<file path="config.mk">
export PLATFORM = asap7
export DESIGN_NAME = load_unit
export DESIGN_NICKNAME = d
export VERILOG_FILES = /design/src/rtl/load_unit.sv
export SDC_FILE = /design/constraint.sdc
export NUM_CORES = 1
export LEC_CHECK = 0
export ABC_AREA = 1
export BUFFER_PORTS_ARGS = -buffer_cell BUFx2_ASAP7_75t_R
export CAP_MARGIN = 40
export CELL_PAD_IN_SITES_DETAIL_PLACEMENT = 0
export CELL_PAD_IN_SITES_GLOBAL_PLACEMENT = 1
export CORE_ASPECT_RATIO = 0.6
export CORE_UTILIZATION = 30
export CORNER = TC
export CTS_CLUSTER_SIZE = 30
export DETAILED_ROUTE_END_ITERATION = 12
export MAX_ROUTING_LAYER = M5
export PLACE_DENSITY_LB_ADDON = 0.1
export SLEW_MARGIN = 30
export SYNTH_ARGS = -nofsm -noshare
export SYNTH_HDL_FRONTEND = slang
export SYNTH_SLANG_ARGS = --single-unit
export TNS_END_PERCENT = 20
</file>
<file path="constraint.sdc">
# times in ps, capacitances in fF
create_clock -name clk -period 740 [get_ports clk]
set_input_delay 74 -clock clk [delete_from_list [all_inputs] [get_ports clk]]
set_output_delay 74 -clock clk [all_outputs]
set_load 3 [all_outputs]
</file>
<file path="src/rtl/load_unit.sv">
// Load unit: fetches one or two aligned words for a byte/half/word load,
// then shifts and extends the result into data_out with a one-cycle data_valid.
module load_unit (
  input  logic        clk,
  input  logic        rst_n,
  input  logic        req_valid,
  output logic        req_ready,
  input  logic [31:0] req_addr,
  input  logic [2:0]  funct3,
  output logic        data_valid,
  output logic [31:0] data_out,
  output logic        err,
  output logic        mem_read,
  output logic [31:0] mem_address,
  input  logic [31:0] mem_rdata,
  input  logic        mem_resp
);

  typedef enum logic [2:0] {
    LF_LB  = 3'b000,
    LF_LH  = 3'b001,
    LF_LW  = 3'b010,
    LF_LBU = 3'b100,
    LF_LHU = 3'b101
  } load_funct3_t;

  typedef enum logic [1:0] {S_IDLE, S_RD0, S_RD1, S_DONE} state_t;

  state_t      r_state;
  state_t      w_next;
  logic [31:0] r_addr;
  logic [2:0]  r_f3;
  logic [31:0] r_lo;
  logic [31:0] r_data_out;
  logic        r_err;
  logic [63:0] w_dword;
  logic [31:0] w_fmt;

  function automatic logic is_legal(input logic [2:0] f3);
    case (f3)
      LF_LB, LF_LH, LF_LW, LF_LBU, LF_LHU: is_legal = 1'b1;
      default:                             is_legal = 1'b0;
    endcase
  endfunction

  // A load is split when its bytes cross into the next aligned word.
  function automatic logic is_split(input logic [2:0] f3, input logic [1:0] off);
    case (f3)
      LF_LW:         is_split = (off != 2'b00);
      LF_LH, LF_LHU: is_split = (off == 2'b11);
      default:       is_split = 1'b0;
    endcase
  endfunction

  function automatic logic [31:0] format_load(input logic [63:0] dw,
                                              input logic [1:0]  off,
                                              input logic [2:0]  f3);
    logic [31:0] sh;
    sh = 32'(dw >> {off, 3'b000});
    case (f3)
      LF_LB:   format_load = {{24{sh[7]}}, sh[7:0]};
      LF_LBU:  format_load = {24'h000000, sh[7:0]};
      LF_LH:   format_load = {{16{sh[15]}}, sh[15:0]};
      LF_LHU:  format_load = {16'h0000, sh[15:0]};
      LF_LW:   format_load = sh;
      default: format_load = 32'h0000_0000;
    endcase
  endfunction

  // State register.
  always_ff @(posedge clk or negedge rst_n) begin
    if (!rst_n) begin
      r_state <= S_IDLE;
    end else begin
      r_state <= w_next;
    end
  end

  // Next-state selection.
  always_comb begin
    w_next = r_state;
    case (r_state)
      S_IDLE: begin
        if (req_valid) begin
          w_next = is_legal(funct3) ? S_RD0 : S_DONE;
        end else begin
          w_next = S_IDLE;
        end
      end
      S_RD0: begin
        if (mem_resp) begin
          w_next = is_split(r_f3, r_addr[1:0]) ? S_RD1 : S_DONE;
        end else begin
          w_next = S_RD0;
        end
      end
      S_RD1: begin
        if (mem_resp) begin
          w_next = S_DONE;
        end else begin
          w_next = S_RD1;
        end
      end
      S_DONE:  w_next = S_IDLE;
      default: w_next = S_IDLE;
    endcase
  end

  // The final word arrives on mem_rdata, so it is formatted before being stored.
  always_comb begin
    w_dword = {32'h0000_0000, mem_rdata};
    if (r_state == S_RD1) begin
      w_dword = {mem_rdata, r_lo};
    end else begin
      w_dword = {32'h0000_0000, mem_rdata};
    end
    w_fmt = format_load(w_dword, r_addr[1:0], r_f3);
  end

  // Request latch, low-word buffer and registered result.
  always_ff @(posedge clk or negedge rst_n) begin
    if (!rst_n) begin
      r_addr     <= 32'h0000_0000;
      r_f3       <= 3'b000;
      r_lo       <= 32'h0000_0000;
      r_data_out <= 32'h0000_0000;
      r_err      <= 1'b0;
    end else begin
      case (r_state)
        S_IDLE: begin
          if (req_valid) begin
            r_addr <= req_addr;
            r_f3   <= funct3;
            r_lo   <= 32'h0000_0000;
            if (!is_legal(funct3)) begin
              r_data_out <= 32'h0000_0000;
              r_err      <= 1'b1;
            end
          end
        end
        S_RD0: begin
          if (mem_resp) begin
            r_lo <= mem_rdata;
            if (!is_split(r_f3, r_addr[1:0])) begin
              r_data_out <= w_fmt;
              r_err      <= 1'b0;
            end
          end
        end
        S_RD1: begin
          if (mem_resp) begin
            r_data_out <= w_fmt;
            r_err      <= 1'b0;
          end
        end
        default: begin
        end
      endcase
    end
  end

  // Memory-side address decode; RD1 wraps naturally at 2^32.
  always_comb begin
    mem_address = 32'h0000_0000;
    case (r_state)
      S_RD0:   mem_address = {r_addr[31:2], 2'b00};
      S_RD1:   mem_address = {r_addr[31:2], 2'b00} + 32'h0000_0004;
      default: mem_address = 32'h0000_0000;
    endcase
  end

  assign mem_read   = (r_state == S_RD0) || (r_state == S_RD1);
  assign req_ready  = (r_state == S_IDLE);
  assign data_valid = (r_state == S_DONE);
  assign data_out   = r_data_out;
  assign err        = r_err;

endmodule

</file>
## Word level (Yosys, flattened, before mapping)

Cells that the tools add are included.

| storage, ports and cells | value |
|---|---|
| bits in registers | 102 |
| input port bits | 71 |
| output and inout port bits | 68 |
| word-level logic and storage cells | 67 |

| operators by class | value |
|---|---|
| add/sub/neg operators | 1 |
| eq/ne operators | 17 |
| shifts and indexed selects | 1 |
| multiplexer cells | 30 |
| reductions and logical operators | 12 |

Operators with widths:

| cell | number |
|---|---|
| 2-to-1 mux 32 bit | 7 |
| one-hot mux 32 bit (5 select lines) | 1 |
| one-hot mux 32 bit (2 select lines) | 2 |
| one-hot mux 32 bit (3 select lines) | 1 |
| 2-to-1 mux 64 bit | 1 |
| right shift 64 x 5 -> 32 bit | 1 |
| adder 32 x 3 -> 32 bit (second input constant) | 1 |
| equality test 3 bit (second input constant) | 4 |
| 2-to-1 mux 1 bit | 12 |
| inequality test 2 bit (second input constant) | 5 |
| one-hot mux 2 bit (4 select lines) | 1 |
| equality test 2 bit (second input constant) | 3 |
| equality test 3 x 1 -> 1 bit (second input constant) | 2 |
| equality test 3 x 2 -> 1 bit (second input constant) | 2 |
| zero test 3 bit | 2 |
| 2-to-1 mux 2 bit | 3 |
| AND reduction 6 bit | 1 |
| OR reduction 5 bit | 1 |
| nonzero test 2 bit | 2 |
| one-hot mux 1 bit (3 select lines) | 1 |
| AND reduction 3 bit | 1 |
| nonzero test 3 bit | 1 |
| equality test 2 x 1 -> 1 bit (second input constant) | 1 |
| zero test 2 bit | 1 |
| other kinds (4) | 4 |

## Longest topological paths before layout

Gate-level depths: netlist of run 1.

| depth | value |
|---|---|
| depth in word-level cells | 8 |
| depth in mapped cells | 10 |
| depth with buffers taken out | 9 |

## Least setup slack after synthesis of run 1

OpenSTA, ideal clock, no wires.

| path | value |
|---|---|
| kind | flip-flop to output port |
| start | reg r_state[1] |
| end | out mem_address[3] |
| data arrival time | 283.4 ps |
| path slack | 382.6 ps |
| cell stages (with the launch flop) | 10 |
| path buffers | 4 |
| cells stage by stage | DFFASRHQNx1 > BUFx6f > INVx3 > NOR2x1 > BUFx3 > NOR2x1 > INVx1 > BUFx3 > BUFx3 > AND3x1 |

| on the way | value |
|---|---|
| word-level cells in the longest chain between the ends | 2 |

Ends and longest elaborated chain:

| what | line | source |
|---|---|---|
| from (decl) | 29 | `state_t r_state;` |
| from (signal assigned) | 75 | `r_state <= w_next;` |
| equality test 2 bit or equality test 2 x 1 -> 1 bit (tied branches) | 165 | `case (r_state)` |
| one-hot mux 32 bit (2 select lines) (*) | 165 |  |
| to (decl) | 14 | `output logic [31:0] mem_address,` |

Mark *: on every way between the ends. The rest lies on a longest branch, timed or not.

## Worst setup path after layout of run 1

| path | value |
|---|---|
| start | reg r_state[0] |
| end | out mem_address[23] |

Same word-level chain as after synthesis.

==> results of run 1 <==
-- through the flow --
| step | instances | setup slack (ps) | util [%] |
|---|---|---|---|
| 2_1_floorplan | 1034 | 383 | - |
| 3_3_place_gp | 1256 | 154 | 34.0 |
| 3_5_place_dp | 1262 | 147 | 34.3 |
| 4_1_cts | 1278 | 77.6 | 35.0 |
| 5_1_grt | 1282 | 98.0 | 35.3 |
| 6_report | 1282 | 123 | 35.3 |
-- synthesized netlist by cell type (all sizes together) --
master / instances
NOR2: 105
DFFASRHQN: 102
AOI211: 1
AO32: 1
BUF: 68
OAI22: 1
OA21: 17
AND4: 5
NOR3: 18
OR3: 7
TIEHI: 1
AO31: 1
AOI21: 82
OR4: 4
OAI21: 124
AND5: 1
AND3: 64
XOR2: 3
TIELO: 1
INV: 110
AO21: 113
NAND2: 51
AND2: 31
NAND3: 21
-- cell families (layout without fill, tap and decap cells) --
| family | Yosys count | in the layout | synth area share (%) |
|---|---|---|---|
| buffers and inverters | 178 | 285 | 9.03 |
| other | 2 | 104 | 0.0752 |
| flip-flops | 102 | 102 | 33.3 |
| AND/OR/NAND/NOR | 307 | 307 | 26.0 |
| AO/OA/AOI/OAI | 340 | 340 | 31.2 |
| XOR/XNOR | 3 | 3 | 0.414 |
-- state kept, by name, indices dropped and copies added (netlist names) --
signal / flops
r_state: 2
r_addr: 32
r_lo: 32
err: 1
data_out: 32
r_f3: 3
-- layout make-up --
type                    instances  area, µm²  share of cell area (%)
multi-input cells             650       67.0                    49.4
flip-flops and latches        102       38.7                    28.5
repair buffers                159       13.5                    9.92
inverters                     110       4.99                    3.68
tie cells                     104       4.55                    3.35
well taps                     141       4.11                    3.03
clock buffers                  10       1.75                    1.29
clock inverters                 6       1.06                   0.785
-- power by group through the flow --
stage	Combinational [mW]	Sequential, mW	Clock (mW)
after global routing	0.848	0.289	0.126
after CTS	0.807	0.285	0.121
after global placement	0.796	0.289	0
after detailed placement	0.806	0.288	0
final	0.809	0.285	0.118
after floorplan	0.692	0.264	0
-- per-layer routing --
metal  track usage, %  vias to the layer above
M1                  -                     3399
M2               25.3                     5293
M3               13.9                      471
M4               2.45                      126
M5               2.37                        0
M6                  -                        0
M7                  -                        -
-- worst paths after layout --
path,slack (ps),from,endpoint
hold reg to reg,64,data_out[26]$_DFFE_PN0P_,data_out[26]$_DFFE_PN0P_
min in group clk,32,req_addr[22],r_addr[22]$_DFFE_PN0P_
setup reg to reg,196,r_state[0]$_DFF_PN0_,err$_DFFE_PN0P_
hold / removal,16,rst_n,r_addr[12]$_DFFE_PN0P_
max in group asynchronous,576,rst_n,r_addr[3]$_DFFE_PN0P_
setup / recovery,123,r_state[0]$_DFF_PN0_,mem_address[23]
==> impl_metrics.sql, run 1 <==
INSERT INTO impl_metrics (metric_group, metric, value, unit) VALUES
('sta', 'period_minus_slack', '617', 'ps'),
('layout', 'n_antenna_cell', '0', ''),
('routing', 'wl_m3', '1.39', 'mm'),
('placed_design', 'placed_cell_area', '132', 'µm²'),
('clock_network', 'cts_root_buf', 'BUFx8_ASAP7_75t_R', ''),
('power', 'total_switching_power', '658', 'µW'),
('clock_network', 'worst_skew_pair.late_latency', '59', 'ps'),
('synth', 'post_synth_design_cell_area', '116', 'µm²'),
('layout', 'layout.cells.most_common_list', 'BUFx2_ASAP7_75t_R, OAI21x1_ASAP7_75t_R, AO21x1_ASAP7_75t_R', ''),
('power', 'p_int', '554', 'µW'),
('clock_network', 'cts_resized', '0', ''),
('clock_network', 'cts-buffers-inserted', '9', ''),
('power', 'sw_frac_of_total', '54.3', '%'),
('clock_network', 'tritoncts', 'built', ''),
('routing', 'wirelength', '3.53', 'mm'),
('layout', 'final_net_count', '1207', ''),
('setup_path', 'end_kind', 'output pin', ''),
('grt', 'first_global_vias', '8013', ''),
('placed_design', 'port_buffers', '136', ''),
('layout', 'syn2layout_area_growth', '16.6', '%'),
('synth', 'ys.warnings.count', '1', ''),
('clock_network', 'post-cts-setup-buffers', '0', ''),
('power', 'pwr-share-clk', '9.8', '%'),
('setup_path', 'timing.setup.critical_path_class', 'register to output pin', ''),
('clock_network', 'postCtsHoldBufs', '0', ''),
('setup_path', 'worstPathRequired', '666', 'ps'),
('sta', 'final.period_utilization', '83.4', '%'),
('layout', 'post_route_cells_drive_above_1_share', '21.2', '%'),
('setup_path', 'worst-path-buf-inv', '5', ''),
('sta', 'finalHoldWorstSlack', '16.4', 'ps'),
('sta', 'slew_headroom', '31.5', '%'),
('clock_network', 'cts_max_level', '3', ''),
('setup_path', 'worst_path_dominant_cell_family', 'buffers and inverters', ''),
('sta', 'fmax', '1620', 'MHz'),
('floorplanning', 'io-pin-count', '139', ''),
('grt', 'grt-ovfl-total', '0', ''),
('sta', 'grt_setup_unrepaired', 'false', ''),
('clock_network', 'buffer_depth_of_the_longest_clock_path', '2', ''),
('hold_path', 'hold_path_class', 'input port to async pin', ''),
('sta', 'slew_violations', '0', ''),
('routing', 'wl_m2', '1.79', 'mm'),
('clock_network', 'worst_setup_hold_path_clk_slew', '21', 'ps'),
('synth', 'post-synth-top-area-fraction', '33.3', '%'),
('layout', 'final_common_cell', 'BUFx2_ASAP7_75t_R', ''),
('power', 'p_leak', '94.7', 'nW'),
('setup_path', 'cp.depth', '9', ''),
('setup_path', 'worstPathArrival', '543', 'ps'),
('sta', 'worst_max_slew_pin_slew', '219', 'ps'),
('setup_path', 'crit_path_cell_trace', 'BUFx3 -> NOR2x1 -> NOR2x1 -> INVx1 -> BUFx6f -> BUFx6f -> OA21x2 -> AND2x2 -> BUFx2', ''),
('synth', 'number_of_instances_in_the_synthesized_netlist', '932', ''),
('routing', 'drt_pass1_iterations', '4', ''),
('setup_path', 'cp_slowest_stage_delay', '93', 'ps'),
('floorplanning', 'fp.dieArea', '473', 'µm²'),
('routing', 'drc', '0', ''),
('run_status', 'status', 'finished clean', ''),
('routing', 'drt_iter0_markers', '117', ''),
('grt', 'grt.total_usage', '11.6', '%'),
('routing', 'vias', '9289', ''),
('synth', 'postSynthRegisterBits', '102', ''),
('routing', 'route.m4.wl', '213', 'µm'),
('power', 'totalPowerFinal', '1.21', 'mW'),
('setup_path', 'worst_path_max_delay_cell', 'NOR2x1_ASAP7_75t_R', ''),
('floorplanning', 'die_width', '27.4', 'µm'),
('placed_design', 'gp_congestion', '0.631', ''),
('run', 'max_cap_viol', '0', ''),
('routing', 'uppermost_layer_routed', 'M5', ''),
('sta', 'setup_violations', '0', ''),
('synth', 'synth_area_leader_cell', 'DFFASRHQNx1_ASAP7_75t_R', ''),
('sta', 'setup-tns-final', '0', 'ps'),
('synth', 'part_of_the_yosys_area_used_for_sequential_elements', '33.3', '%'),
('clock_network', 'cts.sink_count', '102', '');
No activity file was read; power rests on OpenSTA's default activity.
==> run 2, diff against run 1 <==
--- a/config.mk
+++ b/config.mk
@@ -5,7 +5,7 @@
 export SDC_FILE = /design/constraint.sdc
 export NUM_CORES = 1
 export LEC_CHECK = 0
-export ABC_AREA = 1
+export ABC_AREA = 0
 export BUFFER_PORTS_ARGS = -buffer_cell BUFx2_ASAP7_75t_R
 export CAP_MARGIN = 40
 export CELL_PAD_IN_SITES_DETAIL_PLACEMENT = 0
==> constraint.sdc (replaced) <==
# times in ps, capacitances in fF
create_clock -name clk -period 530 [get_ports clk]
set_input_delay 53 -clock clk [delete_from_list [all_inputs] [get_ports clk]]
set_output_delay 53 -clock clk [all_outputs]
set_load 3 [all_outputs]
==> run 2 against run 1 <==
Against the previous run:
- routed wire length is 14% lower
- final area down 16%
- combinational power increased by 13%
- clock skew increased by 0.37 ps
- setup slack got worse by 96 ps
- critical path type unchanged
==> impl_metrics.sql, run 2 <==
INSERT INTO impl_metrics (metric_group, metric, value, unit) VALUES
('routing', 'detail_route.wl_per_cell', '2.89', 'µm'),
('setup_path', 'worst-path-buf-inv', '1', ''),
('run', 'max_cap_viol', '0', ''),
('synth', 'synth_commonest_cells', 'AO21x1_ASAP7_75t_R, DFFASRHQNx1_ASAP7_75t_R, INVx1_ASAP7_75t_R', ''),
('layout', 'layout.filler_cells', '1627', ''),
('sta', 'final.period_utilization', '94.8', '%'),
('setup_path', 'worstPathRequired', '477', 'ps'),
('synth', 'post-synth-top-area-fraction', '39.7', '%'),
('floorplanning', 'rows', '51', ''),
('floorplanning', 'io-pin-count', '139', ''),
('sta', 'setup-tns-final', '0', 'ps'),
('grt', 'grt-ovfl-total', '0', ''),
('clock_network', 'tritoncts', 'built', ''),
('synth', 'synth.avg_cell_area', '0.131', 'µm²'),
('sta', 'grt_setup_unrepaired', 'false', ''),
('layout', 'layout.cells.most_common_list', 'BUFx2_ASAP7_75t_R, AO21x1_ASAP7_75t_R, DFFASRHQNx1_ASAP7_75t_R, TIEHIx1_ASAP7_75t_R, INVx1_ASAP7_75t_R', ''),
('setup_path', 'timing.setup.critical_path_class', 'register to output pin', ''),
('layout', 'final_common_cell', 'BUFx2_ASAP7_75t_R', ''),
('layout', 'n_antenna_cell', '0', ''),
('grt', 'pin_count_of_the_biggest_net_entering_global_routing', '72', ''),
('sta', 'fmax', '1990', 'MHz'),
('synth', 'number_of_instances_in_the_synthesized_netlist', '742', ''),
('placed_design', 'port_buffers', '136', ''),
('clock_network', 'worst_skew_pair.late_latency', '59', 'ps'),
('synth', 'post_synth_design_cell_area', '97.3', 'µm²'),
('power', 'totalPowerFinal', '1.51', 'mW'),
('setup_path', 'worst_path_max_delay_cell', 'DFFASRHQNx1_ASAP7_75t_R', ''),
('setup_path', 'end_kind', 'output pin', ''),
('setup_path', 'worst_path_dominant_cell_family', 'simple AND/OR/NAND/NOR gates', ''),
('synth', 'post_synth_main_area_contributors', 'DFFASRHQNx1_ASAP7_75t_R, AO21x1_ASAP7_75t_R, AND3x1_ASAP7_75t_R', ''),
('synth', 'postSynthRegisterBits', '102', ''),
('setup_path', 'worstPathArrival', '450', 'ps'),
('setup_path', 'critical_path.max_fanout', '7', ''),
('run_status', 'status', 'finished clean', ''),
('floorplanning', 'fp.dieArea', '403', 'µm²'),
('clock_network', 'worst_setup_hold_path_clk_slew', '22', 'ps'),
('clock_network', 'cts_resized', '0', ''),
('grt', 'first_global_vias', '7239', ''),
('setup_path', 'crit_path_cell_trace', 'OR5x1 -> OR4x2 -> OR3x2 -> OR4x1 -> XOR2x2 -> AND2x4 -> BUFx2', ''),
('sta', 'finalClockSkew', '4.09', 'ps'),
('routing', 'drt.antenna.violating_nets', '0', ''),
('floorplanning', 'core_area', '320', 'µm²'),
('routing', 'wl_m2', '1.45', 'mm'),
('sta', 'slew_violations', '0', ''),
('clock_network', 'post-cts-setup-buffers', '0', ''),
('routing', 'uppermost_layer_routed', 'M5', ''),
('routing', 'drt_pass1_iterations', '4', ''),
('routing', 'route.m4.wl', '264', 'µm'),
('synth', 'ys.warnings.count', '1', ''),
('routing', 'viasPerCell', '7.84', ''),
('layout', 'area.sequential', '38.7', 'µm²'),
('clock_network', 'postCtsHoldBufs', '0', ''),
('layout', 'syn2layout_area_growth', '17.0', '%'),
('floorplanning', 'chipHeight', '16.0', 'µm'),
('power', 'peakVddDrop', '3.01', 'mV'),
('grt', 'grt.total_usage', '11.9', '%'),
('setup_path', 'crit_path_start_kind', 'register', ''),
('floorplanning', 'initial_utilization', '30.4', '%'),
('sta', 'slew_headroom', '39.9', '%'),
('placed_design', 'detailed_place_hpwl', '2.18', 'mm'),
('clock_network', 'cts-buffers-inserted', '9', ''),
('clock_network', 'cts.sink_count', '102', ''),
('sta', 'setup_violations', '0', ''),
('synth', 'synth_top_flop_cell', 'DFFASRHQNx1_ASAP7_75t_R', ''),
('synth', 'part_of_the_yosys_area_used_for_sequential_elements', '39.7', '%'),
('power', 'p_leak', '76.5', 'nW'),
('layout', 'final_net_count', '1010', ''),
('synth', 'async_flop_share', '100', '%'),
('clock_network', 'cts_max_level', '3', ''),
('routing', 'vias', '8204', ''),
('power', 'p_per_area', '13300', 'nW/µm²'),
('synth', 'synth_most_common_cell', 'AO21x1_ASAP7_75t_R', ''),
('hold_path', 'hold_path_class', 'input port to async pin', ''),
('synth', 'synth_cell_type_count', '37', ''),
('layout', 'post_route_cells_drive_above_1_share', '30.4', '%'),
('floorplanning', 'die_width', '25.3', 'µm'),
('sta', 'worst_max_slew_pin_slew', '192', 'ps'),
('clock_network', 'buffer_depth_of_the_longest_clock_path', '2', ''),
('sta', 'final_hold_viol_count', '0', ''),
('grt', 'wire_length_of_the_first_global_routing_pass', '4.43', 'mm'),
('routing', 'wirelength', '3.02', 'mm'),
('setup_path', 'cp_slowest_stage_delay', '87', 'ps'),
('clock_network', 'cts_root_buf', 'BUFx8_ASAP7_75t_R', ''),
('routing', 'wl_m3', '1.19', 'mm'),
('sta', 'period_minus_slack', '503', 'ps'),
('routing', 'drc', '0', ''),
('layout', 'multi_input_comb_area', '50.2', 'µm²'),
('routing', 'drt_iter0_markers', '345', ''),
('setup_path', 'setup.reg_to_reg.worst_slack', '123', 'ps'),
('placed_design', 'gp_congestion', '0.622', ''),
('synth', 'synth_area_leader_cell', 'DFFASRHQNx1_ASAP7_75t_R', '');
## run 2: changes by cell type after synthesis, moves of 21 or more
cell / delta
OAI21x1_ASAP7_75t_R: -118
AOI21x1_ASAP7_75t_R: -81
NOR2x1_ASAP7_75t_R: -66
NAND2x1_ASAP7_75t_R: -30
OR3x1_ASAP7_75t_R: +30
INVx1_ASAP7_75t_R: -27
AO32x1_ASAP7_75t_R: +25
NAND3x1_ASAP7_75t_R: -21
## run 2: power breakdown
part	internal [mW]	switching, mW	leakage (nW)
Sequential	0.347	0.0857	16.5
Clock	0.0719	0.0926	3.19
Combinational	0.392	0.521	56.8
Total	0.810	0.700	76.5
## run 2: worst register-to-register path, stage delays in order (launching register included)
cell                     delay, ps
DFFASRHQNx1_ASAP7_75t_R         90
INVx2_ASAP7_75t_R               42
BUFx3_ASAP7_75t_R               66
AO22x1_ASAP7_75t_R              47
OA211x2_ASAP7_75t_R             34
AO211x2_ASAP7_75t_R             27
OA211x2_ASAP7_75t_R             50
AO221x1_ASAP7_75t_R             36
## run 2: path summary, 6_finish.rpt
check                                         from                        to  depth (start not counted)
max in group asynchronous                    rst_n   data_out[4]$_DFFE_PN0P_                          2
max reg2reg                   r_state[1]$_DFF_PN0_  data_out[27]$_DFFE_PN0P_                          7
max                          r_addr[2]$_DFFE_PN0P_           mem_address[30]                          7
min in group clk                      req_addr[31]    r_addr[31]$_DFFE_PN0P_                          2
min                                          rst_n    r_addr[31]$_DFFE_PN0P_                          1
min reg2reg                data_out[4]$_DFFE_PN0P_   data_out[4]$_DFFE_PN0P_                          1
## run 2: stage by stage
stage | cell area [µm²] | worst slack [ps] | utilization, % | cells | hold slack (ps)
finish | 114 | 27.4 | 35.6 | 1046 | 4.80
global placement | 111 | 96.2 | 34.7 | 1030 | 57.3
CTS | 114 | 23.4 | 35.6 | 1046 | 8.63
global route | 114 | 11.6 | 35.6 | 1046 | 4.77
detailed placement | 111 | 92.9 | 34.7 | 1030 | 57.5
floorplan | 102 | 138 | - | 844 | 31.8
## run 2: logic make-up after synthesis
| logic type | after synthesis | synth area share [%] |
|---|---|---|
| flops | 102 | 39.7 |
| buf+inv | 142 | 8.60 |
| simple gates | 253 | 23.4 |
| xor+xnor | 11 | 1.81 |
| other cells | 2 | 0.0899 |
| compound gates | 232 | 26.3 |
## run 2: layer usage
metal / track usage (%) / vias to the layer above
M4: 3.45 / 124
M1: - / 2948
M7: - / -
M5: 2.33 / 0
M3: 14.4 / 492
M2: 24.8 / 4640
M6: - / 0
## run 2: final cells by class
class,instances,share of cell area (%)
multi-input cells,496,44.1
flip-flops and latches,102,34.0
repair buffers,150,9.95
tie cells,104,3.99
inverters,76,2.93
well taps,102,2.61
clock buffers,10,1.54
clock inverters,6,0.935
